### config.mk
export PLATFORM = ihp-sg13g2
export DESIGN_NAME = task_dispatcher
export DESIGN_NICKNAME = d
export VERILOG_FILES = /design/src/rtl/task_sched_pkg.sv /design/src/rtl/task_prio_select.sv /design/src/rtl/task_dispatcher.sv
export SDC_FILE = /design/constraint.sdc
export NUM_CORES = 1
export LEC_CHECK = 0
export BUFFER_PORTS_ARGS = -buffer_cell sg13g2_buf_2
export CORE_MARGIN = 25
export CORE_UTILIZATION = 33
export CTS_CLUSTER_DIAMETER = 120
export DETAILED_ROUTE_END_ITERATION = 8
export GPL_TIMING_DRIVEN = 0
export REMOVE_ABC_BUFFERS = 1
export SYNTH_ARGS = -nofsm -noshare
export SYNTH_HDL_FRONTEND = slang
export SYNTH_HIERARCHICAL = 1
export SYNTH_SLANG_ARGS = --single-unit
### constraint.sdc
create_clock -name clk -period 3.25 [get_ports clk]
set_input_delay 0.65 -clock clk [delete_from_list [all_inputs] [get_ports clk]]
set_output_delay 0.65 -clock clk [all_outputs]
set_load 0.05 [all_outputs]
### src/rtl/task_sched_pkg.sv
// Shared types and default widths for the task scheduling blocks.
package task_sched_pkg;

    // Default task ID width, shared with the executor's task port.
    localparam int TASK_W = 8;

    // Default priority width; a larger value is more urgent.
    localparam int PRIO_W = 2;

    // Dispatcher control states.
    typedef enum logic {
        IDLE = 1'b0,
        WAIT = 1'b1
    } state_t;

    // One queued task as seen by producers.
    typedef struct packed {
        logic [TASK_W-1:0] id;
        logic [PRIO_W-1:0] prio;
    } task_entry_t;

    // True when priority a is strictly more urgent than priority b.
    function automatic logic prio_beats(input logic [PRIO_W-1:0] a,
                                        input logic [PRIO_W-1:0] b);
        return a > b;
    endfunction

endpackage

### src/rtl/task_prio_select.sv
// Combinational selector: picks the lowest-index valid entry that holds
// the highest priority present among all valid entries.
module task_prio_select
    import task_sched_pkg::*;
#(
    parameter int DEPTH  = 8,
    parameter int PRIO_W = task_sched_pkg::PRIO_W,
    parameter int IDX_W  = $clog2(DEPTH)
) (
    input  logic [PRIO_W-1:0] prio [DEPTH],
    input  logic [DEPTH-1:0]  valid,
    output logic [IDX_W-1:0]  idx,
    output logic              found
);

    logic [PRIO_W-1:0] best_prio;

    // Scan from slot 0 upward; a strictly greater priority is needed to
    // displace the current winner, so ties keep the oldest slot.
    always_comb begin
        best_prio = '0;
        idx       = '0;
        found     = 1'b0;
        for (int i = 0; i < DEPTH; i++) begin
            if (valid[i] && (!found || (prio[i] > best_prio))) begin
                found     = 1'b1;
                best_prio = prio[i];
                idx       = IDX_W'(i);
            end
        end
    end

endmodule

### src/rtl/task_dispatcher.sv
// Task dispatcher: queues producer tasks, issues the most urgent one to the
// executor, then waits for its done pulse or abandons it after a timeout.
module task_dispatcher
    import task_sched_pkg::*;
#(
    parameter int DEPTH   = 8,
    parameter int TASK_W  = task_sched_pkg::TASK_W,
    parameter int PRIO_W  = task_sched_pkg::PRIO_W,
    parameter int TIMEOUT = 32
) (
    input  logic                       clk,
    input  logic                       rst,
    input  logic                       enq_valid,
    output logic                       enq_ready,
    input  logic [TASK_W-1:0]          enq_task,
    input  logic [PRIO_W-1:0]          enq_prio,
    output logic                       exec_start,
    output logic [TASK_W-1:0]          exec_task,
    input  logic                       exec_done,
    output logic                       done_valid,
    output logic [TASK_W-1:0]          done_task,
    output logic                       timeout_err,
    output logic                       busy,
    output logic [$clog2(DEPTH+1)-1:0] count
);

    localparam int CNT_W = $clog2(DEPTH + 1);
    localparam int IDX_W = $clog2(DEPTH);
    localparam int TMR_W = $clog2(TIMEOUT);

    // Queue storage, slot 0 is the oldest entry.
    logic [TASK_W-1:0] q_id     [DEPTH];
    logic [PRIO_W-1:0] q_prio   [DEPTH];
    logic [TASK_W-1:0] q_id_n   [DEPTH];
    logic [PRIO_W-1:0] q_prio_n [DEPTH];
    logic [CNT_W-1:0]  count_n;
    logic [CNT_W-1:0]  wr_slot;
    logic [DEPTH-1:0]  valid_mask;

    // Selector results.
    logic [IDX_W-1:0]  sel_idx;
    logic              sel_found;

    // Handshake qualifiers.
    logic              do_enq;
    logic              do_deq;

    // FSM state and registered outputs with their next values.
    state_t            state;
    state_t            state_n;
    logic [TMR_W-1:0]  timer;
    logic [TMR_W-1:0]  timer_n;
    logic              exec_start_n;
    logic [TASK_W-1:0] exec_task_n;
    logic              done_valid_n;
    logic [TASK_W-1:0] done_task_n;
    logic              timeout_err_n;

    // Slots below the occupancy count hold live tasks.
    always_comb begin
        valid_mask = '0;
        for (int i = 0; i < DEPTH; i++) begin
            valid_mask[i] = (CNT_W'(i) < count);
        end
    end

    task_prio_select #(
        .DEPTH  (DEPTH),
        .PRIO_W (PRIO_W),
        .IDX_W  (IDX_W)
    ) u_select (
        .prio  (q_prio),
        .valid (valid_mask),
        .idx   (sel_idx),
        .found (sel_found)
    );

    // Ready depends only on occupancy, so a same-cycle dispatch never
    // frees a slot for an offer made while the queue is full.
    assign enq_ready = (count < CNT_W'(DEPTH));
    assign do_enq    = enq_valid && enq_ready;
    assign do_deq    = (state == IDLE) && sel_found;
    assign busy      = (state == WAIT);

    // Next queue image: close the gap left by a dispatched slot, then
    // append any accepted task just past the surviving entries.
    always_comb begin
        q_id_n   = q_id;
        q_prio_n = q_prio;
        for (int i = 0; i < DEPTH - 1; i++) begin
            if (do_deq && (IDX_W'(i) >= sel_idx)) begin
                q_id_n[i]   = q_id[i+1];
                q_prio_n[i] = q_prio[i+1];
            end
        end
        wr_slot = count - CNT_W'(do_deq);
        for (int i = 0; i < DEPTH; i++) begin
            if (do_enq && (CNT_W'(i) == wr_slot)) begin
                q_id_n[i]   = enq_task;
                q_prio_n[i] = enq_prio;
            end
        end
        count_n = count + CNT_W'(do_enq) - CNT_W'(do_deq);
    end

    // Slot contents need no reset because the count alone marks validity.
    always_ff @(posedge clk) begin
        q_id   <= q_id_n;
        q_prio <= q_prio_n;
    end

    // Occupancy counter, emptied by reset.
    always_ff @(posedge clk) begin
        if (rst) begin
            count <= '0;
        end else begin
            count <= count_n;
        end
    end

    // Dispatch control: issue in IDLE, then wait for done or timeout.
    always_comb begin
        state_n       = state;
        timer_n       = timer;
        exec_start_n  = 1'b0;
        exec_task_n   = exec_task;
        done_valid_n  = 1'b0;
        done_task_n   = done_task;
        timeout_err_n = 1'b0;
        case (state)
            IDLE: begin
                if (sel_found) begin
                    exec_task_n  = q_id[sel_idx];
                    exec_start_n = 1'b1;
                    timer_n      = '0;
                    state_n      = WAIT;
                end
            end
            WAIT: begin
                if (exec_done && !exec_start) begin
                    done_valid_n = 1'b1;
                    done_task_n  = exec_task;
                    state_n      = IDLE;
                end else if (timer == TMR_W'(TIMEOUT - 1)) begin
                    timeout_err_n = 1'b1;
                    done_task_n   = exec_task;
                    state_n       = IDLE;
                end else begin
                    timer_n = timer + 1'b1;
                end
            end
            default: begin
                state_n = IDLE;
            end
        endcase
    end

    // State, timer and registered outputs; reset drops any in-flight task.
    always_ff @(posedge clk) begin
        if (rst) begin
            state       <= IDLE;
            timer       <= '0;
            exec_start  <= 1'b0;
            exec_task   <= '0;
            done_valid  <= 1'b0;
            done_task   <= '0;
            timeout_err <= 1'b0;
        end else begin
            state       <= state_n;
            timer       <= timer_n;
            exec_start  <= exec_start_n;
            exec_task   <= exec_task_n;
            done_valid  <= done_valid_n;
            done_task   <= done_task_n;
            timeout_err <= timeout_err_n;
        end
    end

endmodule

# Word-level counts from Yosys, hierarchy flattened
# Index checks and enable logic that the tools add are counted.
totals:
  output_inout_bits: 25
  rom_bits: 0
  ramBits: 0
  input_bits: 14
  latch_bits: 0
  n_memories: 0
  register_bits: 109
op_classes:
  n_bitwise: 2
  n_mux: 65
  eq_ne: 11
  addsub: 4
  multipliers: 0
  magnitude_cmp: 24
  shift: 0
  n_div: 0
  reduce_logical: 55
ops:
  columns: ["op", "n"]
  rows:
  - ["8-bit 2-to-1 mux", 18]
  - ["2-bit 2-to-1 mux", 23]
  - ["1-bit logical AND", 25]
  - ["8-bit binary-select mux with 3-bit select", 1]
  - ["3-bit by 4-bit equality test with 1-bit output (first input constant)", 4]
  - ["3-bit by 4-bit < comparator with 1-bit output (first input constant)", 4]
  - ["2-bit nonzero test", 8]
  - ["5-bit 2-to-1 mux", 3]
  - ["2-bit > comparator", 7]
  - ["1-bit 2-to-1 mux", 14]
  - ["3-bit 2-to-1 mux", 4]
  - ["5-bit case mux with 2 select lines", 1]
  - ["3-bit greater-or-equal comparator (first input constant)", 3]
  - ["2-bit by 4-bit equality test with 1-bit output (first input constant)", 2]
  - ["1-bit logical NOT", 8]
  - ["1-bit by 4-bit < comparator with 1-bit output (first input constant)", 2]
  - ["2-bit by 4-bit < comparator with 1-bit output (first input constant)", 2]
  - ["4-bit by 1-bit subtractor with 4-bit output", 2]
  - ["1-bit logical OR", 7]
  - ["1-bit by 3-bit greater-or-equal comparator with 1-bit output (first input constant)", 2]
  - ["2-bit by 3-bit greater-or-equal comparator with 1-bit output (first input constant)", 2]
  - ["2-bit inequality test (second input constant)", 3]
  - ["5-bit by 1-bit adder with 5-bit output (second input constant)", 1]
  - ["5-bit equality test (second input constant)", 1]
  - ["other kinds (12)", 14]

# Longest topological paths before layout
# Gate-level depths: netlist of run 1.
logic_depth:
  depth_word: 35
  ltp_mapped: 19
  ltp_nobuf: 15

# Hierarchy
# Netlist of run 1, hierarchy kept.
modules_own_cells:
  columns: ["module", "n_inst", "cells_each", "area_per_inst_um2"]
  rows:
  - ["task_dispatcher", 1, 529, 11016.8]
  - ["task_prio_select", 1, 115, 1050.3]

# Least setup slack after synthesis of run 1
# OpenSTA, ideal clock, no wires.
synth_path:
  path_kind: "reg2reg"
  start: "register count[0]"
  end: "register q_prio[11] (netlist bit)"
  path_buffers: 4
  path_stages_with_launch: 20
  t_arrival_ns: 2.827
  synth_period_minus_slack_ns: 2.949
  setup_ns: 0.122
  path_slack_ns: 0.301
  path_cell_list: "dfrbpq_1 > buf_2 > nor2_1 > nand2_1 > a22oi_1 > or2_1 > a22oi_1 > a21o_1 > a221oi_1 > a21o_1 > a221oi_1 > o21ai_1 > nand3_1 > buf_8 > and2_1 > buf_2 > nor3_1 > buf_4 > mux2_1 > mux2_1"
synth_between:
  elab_cells_between_ends: 68
  cone_classes: "1 x add/sub; 17 x order compare; 1 x eq/ne; 23 x mux; 26 x reduce/logical"
synth_rtl:
  columns: ["item", "line_no", "source"]
  rows:
  - ["start: declaration", "task_dispatcher.sv:24", "output logic [$clog2(DEPTH+1)-1:0] count"]
  - ["start signal: assignment", "task_dispatcher.sv:117", "count <= count_n;"]
  - ["1-bit by 4-bit < comparator with 1-bit output (*)", "task_dispatcher.sv:63", "valid_mask[i] = (CNT_W'(i) < count);"]
  - ["via valid_mask[0]", "task_dispatcher.sv:38", "logic [DEPTH-1:0] valid_mask;"]
  - ["2-bit 2-to-1 mux / 1-bit 2-to-1 mux (equally long branches)", "task_prio_select.sv:25", "if (valid[i] && (!found || (prio[i] > best_prio))) begin"]
  - ["2-bit > comparator / 1-bit logical NOT (equally long branches)", "task_prio_select.sv:25", null]
  - ["1-bit logical OR", "task_prio_select.sv:25", null]
  - ["1-bit logical AND", "task_prio_select.sv:25", null]
  - ["2-bit 2-to-1 mux / 1-bit 2-to-1 mux (equally long branches)", "task_prio_select.sv:25", null]
  - ["2-bit > comparator / 1-bit logical NOT (equally long branches)", "task_prio_select.sv:25", null]
  - ["(+19 left out)", null, null]
  - ["2-bit > comparator / 1-bit logical NOT (equally long branches)", "task_prio_select.sv:25", null]
  - ["1-bit logical OR", "task_prio_select.sv:25", null]
  - ["1-bit logical AND", "task_prio_select.sv:25", null]
  - ["3-bit 2-to-1 mux (*)", "task_prio_select.sv:25", null]
  - ["via sel_idx[1]", "task_dispatcher.sv:41", "logic [IDX_W-1:0] sel_idx;"]
  - ["2-bit by 3-bit greater-or-equal comparator with 1-bit output (*)", "task_dispatcher.sv:91", "if (do_deq && (IDX_W'(i) >= sel_idx)) begin"]
  - ["1-bit logical AND (*)", "task_dispatcher.sv:91", null]
  - ["2-bit nonzero test (no source line) (*)", null, null]
  - ["end signal: assignment", "task_dispatcher.sv:109", "q_prio <= q_prio_n;"]
  - ["end: declaration", "task_dispatcher.sv:33", "logic [PRIO_W-1:0] q_prio [DEPTH];"]
# The timed path passes the listed nets; every way through them passes the cells marked *.
# A chain may end at the register's enable or synchronous reset.

# Worst setup path after layout of run 1
layout_path:
  start: "register count[3]"
  end: "register q_id[31] (netlist bit)"
layout_between:
  elab_cells_between_ends: 68
  cone_classes: "1 x add/sub; 17 x order compare; 1 x eq/ne; 23 x mux; 26 x reduce/logical"
layout_rtl:
  columns: ["item", "line_no", "source"]
  rows:
  - ["1-bit by 4-bit < comparator with 1-bit output (*)", "task_dispatcher.sv:63", null]
  - ["via valid_mask[1]", "task_dispatcher.sv:38", null]
  - ["1-bit logical AND (*)", "task_prio_select.sv:25", null]
  - ["2-bit 2-to-1 mux / 1-bit 2-to-1 mux (equally long branches)", "task_prio_select.sv:25", null]
  - ["2-bit > comparator / 1-bit logical NOT (equally long branches)", "task_prio_select.sv:25", null]
  - ["1-bit logical OR", "task_prio_select.sv:25", null]
  - ["1-bit logical AND", "task_prio_select.sv:25", null]
  - ["2-bit 2-to-1 mux / 1-bit 2-to-1 mux (equally long branches)", "task_prio_select.sv:25", null]
  - ["(+16 left out)", null, null]
  - ["2-bit > comparator / 1-bit logical NOT (equally long branches)", "task_prio_select.sv:25", null]
  - ["1-bit logical OR", "task_prio_select.sv:25", null]
  - ["1-bit logical AND", "task_prio_select.sv:25", null]
  - ["3-bit 2-to-1 mux (*)", "task_prio_select.sv:25", null]
  - ["via sel_idx[2]", "task_dispatcher.sv:41", null]
  - ["3-bit greater-or-equal comparator (*)", "task_dispatcher.sv:91", null]
  - ["1-bit logical AND (*)", "task_dispatcher.sv:91", null]
  - ["2-bit nonzero test (no source line) (*)", null, null]
  - ["end signal: assignment", "task_dispatcher.sv:108", "q_id <= q_id_n;"]
  - ["end: declaration", "task_dispatcher.sv:32", "logic [TASK_W-1:0] q_id [DEPTH];"]
# Marks and branches as above.

==> summary.md, run 1 <==
| Metric | Value |
|---|---|
| Later-pin clock latency in the skew report | `0.30 ns` |
| Final hold violation count | `0` |
| Status | `finished, violations left` |
| Die area | `around 58000 um2` |
| DR WL/cell | `slightly above 30 um` |
| MaxCap Viol Count | `0` |
| DRC | `0` |
| Req. time, crit path | `between 3 and 4 ns` |
| Top FF cell, synth | `dfrbpq_1` |
| Fmax | `0.326 GHz` |
| Top Family by Delay on Critical Path | `compound AO/OA/AOI/OAI gates` |
| Antenna Violating Nets Remaining | `0` |
| Largest net degree at the start of global routing | `17` |
| Crit start category | `flop` |
| Synth Warn # | `4` |
| Synthesis-stage register bit count | `approximately 110` |
| Worst-path cell chain | `buf_8, nor2_2, nand2_2, nor2b_2, a221oi_1, nand2b_1, a21o_1, a221oi_1, buf_2, a21o_1, a221oi_1, o21ai_1, nand4_1, buf_2, buf_8, buf_8, inv_1, buf_8, o21ai_1, buf_2, mux2_1, mux2_1` |
| CTS tree | `done` |
| Peak supply drop | `8480 uV` |
| Critical Path Fanout Max | `8` |
| Initial Utilization | `0.335` |
| Synthesized area | `12100 um2` |
| Fin cells | `between 800 and 900` |
| First-pass GRT wire length | `between 30 and 40 mm` |
| CP Capture Type | `flop` |
| Clk sinks | `109` |
| Final Wtd Congestion | `between 0.4 and 0.5` |
| # IOs | `39` |
| Total Wirelength | `around 25 mm` |
| Leakage power | `1440 nW` |
| Post-DP HPWL | `18.4 mm` |
| Longest Clk Path Bufs | `2` |
| Synth area leaders | `dfrbpq_1, mux2_1, a21oi_1` |
| Port Buffer Count | `38` |
| Hold buffer count at CTS | `0` |
| Placed cells | `just under 800` |
| Minimum clock period | `around 3.1 ns` |
| Initial antenna violation count | `0` |
| Drt initial violations | `~280` |
| Yosys cell types | `34` |
| Htree depth | `4` |
| Worst Hold Class | `reg -> reg` |
| Ratio of final minimum period to clock period | `0.943` |
| # Taps | `0` |
| DR WL Metal4 | `a little over 600 um` |
| Worst-margin pin slew | `~0.63 ns` |
| Nets@finish | `between 800 and 900` |
| Setup Crit Path Kind | `reg -> reg` |
| # setup viols final | `0` |
| Post-Synthesis Cells | `approximately 640` |
| DRT Metal2 WL | `approximately 14 mm` |
| Filler cell count | `approximately 2200` |
| DRT Pass-1 Iters | `4` |
| Total CTS buffers | `17` |
| Final Skew | `0.00748 ns` |
| Max-fanout violation count | `1` |
| CP max stage delay | `approximately 0.2 ns` |
| Via count | `between 5000 and 6000` |
| Final instance area | `roughly 14000 um2` |
| Std-Cell Rows | `50` |
| Crit path buf inv count | `8` |
| Vias in the first global route | `between 5000 and 6000` |
| Area leader, netlist | `dfrbpq_1` |
| Congestion Overflow GR | `0` |
| Synth-to-layout area growth | `18.0%` |
| Register area share after synthesis | `0.443` |
| Gr usage total | `0.0573` |
| Number of vias per cell | `about 6.1` |
| ANT cells | `0` |
| Die W | `approximately 240 um` |
| Violated checks | `fanout limit` |
| Die height | `about 240 um` |
| Post-synth top area share | `0.443` |
| Clock slew at reported path FFs | `roughly 0.030 ns` |
| Relative max-transition margin | `0.750` |
| Area after DPL | `between 10000 and 15000 um2` |
| Core area | `36000 um2` |
| CTS Root Cell | `buf_8` |
| Cell mode on critical path | `buf_8` |
| CP arrival | `3.25 ns` |
| Slew Viols, Final | `0` |
| Syn_area_per_cell | `~19 um2` |
| Share of layout cells above drive strength 1 | `0.137` |
| Cell Pwr Density | `~550 nW/um2` |
| Worst path slowest cell | `nand4_1` |
| Metal3 wire len | `11.0 mm` |
synth_stat cells, types with 2 or more instances:
library cell  number
a21o_1            12
a21oi_1           38
a221oi_1          17
a22oi_1           13
and2_1            11
and3_1             4
and4_1             2
buf_1              9
buf_16             2
buf_2             24
buf_4             12
buf_8              4
dfrbpq_1         109
inv_1             32
mux2_1           175
nand2_1           24
nand2b_1          16
nand2b_2           2
nand3_1           18
nand3b_1           4
nand4_1            9
nor2_1            20
nor2b_1           25
nor2b_2            2
nor3_1            12
nor3_2             2
nor4_2             2
o21ai_1           29
or2_1              6
or3_1              3
xnor2_1            3
cell type report:
class	instances	area [um2]	share of cell area
repair buffers	116	1190	0.0837
tie cells	109	791	0.0556
clock inverters	3	16.3	0.00115
clock buffers	17	749	0.0526
flip-flops and latches	109	5340	0.375
multi-input cells	451	5970	0.419
inverters	32	178	0.0125
power breakdown:
group          total [mW]  internal, mW  switching (mW)
sequential           2.50          2.33           0.167
clock                1.14         0.740           0.396
combinational        4.24          2.18            2.06
placed cells by master, fill, tap and decap left out, types with 3 or more instances in the layout:
cell,synthesis,routed
mux2_1,175,175
and3_1,4,4
and2_1,11,10
nand2b_1,16,15
a21o_1,12,11
o21ai_1,29,29
nor2b_1,25,23
nor2b_2,2,4
or2_1,6,6
nand2_2,0,4
a22oi_1,13,13
nand2b_2,2,3
buf_8,4,15
nand3b_1,4,4
buf_1,9,47
inv_1,32,33
nor2_1,20,18
buf_4,12,4
nand2_1,24,20
nand4_1,9,9
or3_1,3,3
buf_16,2,16
a221oi_1,17,17
tiehi,1,109
nor3_2,2,5
buf_2,24,51
nor3_1,12,9
a21oi_1,38,37
nand3_1,18,18
xnor2_1,3,3
nor2_2,1,3
dfrbpq_1,109,107
cells by family after synthesis:
family                    count (synthesis)  synth area share
AOI/OAI and AO/OA                       109            0.0951
DFF                                     109             0.443
muxes                                   175             0.263
other                                     1          0.000601
buffers and inverters                    83            0.0677
and+or+nand+nor                         164             0.127
xor gates and xnor gates                  3           0.00361
layer usage:
layer | track usage | share of wire | vias to the layer above
Metal1 | - | - | 2656
Metal2 | 0.142 | 0.54 | 2368
Metal3 | 0.0920 | 0.44 | 89
Metal4 | 0.000299 | 0.025 | 0
Metal5 | 0 | 0 | -
tightest hold or removal path, delay by kind of cell, from the launching register on:
kind	cells	cell delay (ns)
AND/OR/NAND/NOR	2	0.10
flip-flops	1	0.19
path summary, 6_finish.rpt:
| path | startpoint | end | slack, ns | depth (start not counted) |
|---|---|---|---|---|
| worst max-delay path | count[3]$_SDFF_PP0_ | q_id[31]$_DFFE_PP_ | 0.19 | 22 |
| worst min register to register | timer[4]$_SDFFE_PP0P_ | timer[4]$_SDFFE_PP0P_ | 0.32 | 2 |
| worst min-delay path | timer[4]$_SDFFE_PP0P_ | timer[4]$_SDFFE_PP0P_ | 0.32 | 2 |
| worst max register to register | count[3]$_SDFF_PP0_ | q_id[31]$_DFFE_PP_ | 0.19 | 22 |
state kept, by name (all words and copies together), names as in the netlist, 4 cells and up:
name       count
q_id          64
q_prio        16
done_task      8
exec_task      8
timer          5
count          4
repair_timing:
action | in CTS | in global routing
endpoints found under the setup margin | 78 | 77
pin swaps | 10 | 17
gates resized for setup | 42 | 37
setup buffers | 19 | 17
per-stage QoR:
step                hold slack, ns  power [mW]  worst slack [ns]   util  TNS, ns
floorplan                    0.280        5.14            -0.690      -   -32.61
global placement             0.307        6.07             -2.15  0.349  -135.58
detailed placement           0.307        6.13             -1.21  0.358   -56.23
CTS                          0.316        7.59           0.00661  0.388        0
global route                 0.335        8.25           -0.0532  0.395    -1.14
finish                       0.316        7.88             0.186  0.395        0
No activity file was read; power rests on OpenSTA's default activity.
==> run 2, diff against run 1 <==
--- a/config.mk
+++ b/config.mk
@@ -11,6 +11,7 @@
 export CTS_CLUSTER_DIAMETER = 120
 export DETAILED_ROUTE_END_ITERATION = 8
 export GPL_TIMING_DRIVEN = 0
+export PLACE_DENSITY = 0.61
 export REMOVE_ABC_BUFFERS = 1
 export SYNTH_ARGS = -nofsm -noshare
 export SYNTH_HDL_FRONTEND = slang
==> run 2 against run 1 <==
  * The flow still finishes with violations (fanout limit)
  * First-iteration DRC count shrank 20%
  * Routed wire length down 2.0%
  * Clock power barely moved
  * Highest routed layer unchanged
==> summary.md, run 2 (synthesis results as in run 1) <==
| Metric | Value |
|---|---|
| Status | `finished, violations left` |
| Violated checks | `fanout limit` |
| Largest registers | `q_id x64, q_prio x16` |
| Total Power Consumption | `7.69 mW` |
| Filler cell count | `2242` |
| Max reg flops | `64` |
| Largest Register | `q_id` |
| Congestion Overflow GR | `0` |
| Leakage power | `roughly 1400 nW` |
| Clock slew at reported path FFs | `roughly 0.03 ns` |
| Total CTS buffers | `17` |
| Drt initial violations | `about 230` |
| DR WL/cell | `about 30 um` |
| Initial Utilization | `0.335` |
| Total area of sequential cells | `between 5000 and 6000 um2` |
| Initial antenna violation count | `0` |
| Hold buffer count at CTS | `0` |
| Fmax | `between 0.3 and 0.4 GHz` |
| Worst path slowest cell | `a221oi_1` |
| Nets@finish | `844` |
| # Taps | `0` |
| Worst Hold Slack | `roughly 0.3 ns` |
| Commonest non-fill, non-tap cell in the layout | `mux2_1` |
| Later-pin clock latency in the skew report | `0.30 ns` |
| Peak supply drop | `7290 uV` |
| Critical Path Fanout Max | `8` |
| Die area | `58200 um2` |
| Htree depth | `4` |
| Commonest non-fill, non-tap cells in the layout | `mux2_1, tiehi, dfrbpq_1` |
| Worst-margin pin slew | `between 0.6 and 0.7 ns` |
| CTS Root Cell | `buf_8` |
| Setup Crit Path Kind | `reg -> reg` |
| Final hold violation count | `0` |
| Crit start category | `flop` |
| Minimum clock period | `approximately 3.1 ns` |
| Largest net degree at the start of global routing | `17` |
| Fin Setup TNS | `0 ns` |
| Final instance area | `roughly 14000 um2` |
| Final Skew | `between 0.003 and 0.004 ns` |
| Die height | `between 200 and 250 um` |
| Worst-path cell chain | `buf_4, nor2_2, nand2_2, nor2b_2, a221oi_1, nand2b_1, a21o_1, a221oi_1, buf_2, a21o_1, a221oi_1, o21ai_1, buf_1, nand4_1, buf_2, buf_4, inv_2, buf_4, o21ai_1, buf_8, mux2_1, mux2_1` |
| Worst Hold Class | `reg -> reg` |
| Crit path buf inv count | `8` |
| Relative max-transition margin | `0.753` |
| Longest Clk Path Bufs | `2` |
| Number of vias per cell | `roughly 5.9` |
| Final Wtd Congestion | `0.483` |
| Via count | `4917` |
| Clk sinks | `approximately 110` |
| Std-Cell Rows | `50` |
| ANT cells | `0` |
| Slew Viols, Final | `0` |
| Area after DPL | `~13000 um2` |
| Port Buffer Count | `38` |
| Core area | `around 36000 um2` |
| CP Capture Type | `flop` |
| Gr usage total | `0.0572` |
| CP arrival | `3.23 ns` |
| Max-fanout violation count | `1` |
| Vias in the first global route | `5162` |
| Ratio of final minimum period to clock period | `0.939` |
| CP max stage delay | `around 0.19 ns` |
| Total Wirelength | `between 20 and 25 mm` |
| First-pass GRT wire length | `roughly 37 mm` |
| Post-DP HPWL | `approximately 18 mm` |
| Top Family by Delay on Critical Path | `compound AO/OA/AOI/OAI gates` |
| # IOs | `39` |
| Multi-input logic area | `5950 um2` |
| DRC | `0` |
| Fin util | `0.391` |
| Synth-to-layout area growth | `16.7%` |
| Cell Pwr Density | `around 550 nW/um2` |
| MaxCap Viol Count | `0` |
| Antenna Violating Nets Remaining | `0` |
| DRT Pass-1 Iters | `4` |
| Req. time, crit path | `~3.4 ns` |
| CTS tree | `done` |
| # setup viols final | `0` |
| Die W | `between 200 and 250 um` |
| Share of layout cells above drive strength 1 | `0.130` |
[run 2: final cells by class]
type / instances / share of cell area
Clock buffer: 17 / 0.0532
Clock inverter: 3 / 0.00116
Timing Repair Buffer: 110 / 0.0745
Multi-Input combinational cell: 451 / 0.423
Tie cell: 109 / 0.0562
Sequential cell: 109 / 0.379
Inverter: 32 / 0.0126
[run 2: power breakdown]
part	internal, mW	switching [mW]
registers	2.33	0.176
logic	2.05	2.01
clock network	0.740	0.390
total	5.12	2.57
[run 2: timing repair]
action / 4_1_cts / 5_1_grt
pin swaps: 8 / 13
setup buffers: 15 / 13
gates resized for setup: 33 / 28
endpoints found under the setup margin: 78 / 73
[run 2: through the flow]
| step | setup slack (ns) | instances |
|---|---|---|
| floorplan | -0.690 | 701 |
| global placement | -2.23 | 739 |
| detailed placement | -1.24 | 787 |
| CTS | 0.00193 | 819 |
| global route | -0.00441 | 831 |
| finish | 0.197 | 831 |
[run 2: worst min-delay path, delay by kind of cell, from the launching register on]
| kind | cells | cell delay, ns |
|---|---|---|
| simple gates | 2 | 0.08 |
| flops | 1 | 0.20 |
[run 2: worst paths after layout]
path                                 end  slack, ns                 from  cells after the start
setup reg to reg      q_id[28]$_DFFE_PP_       0.20  count[3]$_SDFF_PP0_                     22
hold reg to reg   timeout_err$_SDFF_PP0_       0.31      busy$_SDFF_PP0_                      2
setup / recovery      q_id[28]$_DFFE_PP_       0.20  count[3]$_SDFF_PP0_                     22
hold / removal    timeout_err$_SDFF_PP0_       0.31      busy$_SDFF_PP0_                      2
[run 2: per-layer routing]
metal / routed length (um) / vias up / GRT usage
Metal1: - / 2643 / -
Metal2: 13700 / 2206 / 0.143
Metal3: 10700 / 68 / 0.0913
Metal4: 422 / 0 / 0
Metal5: 0 / - / 0
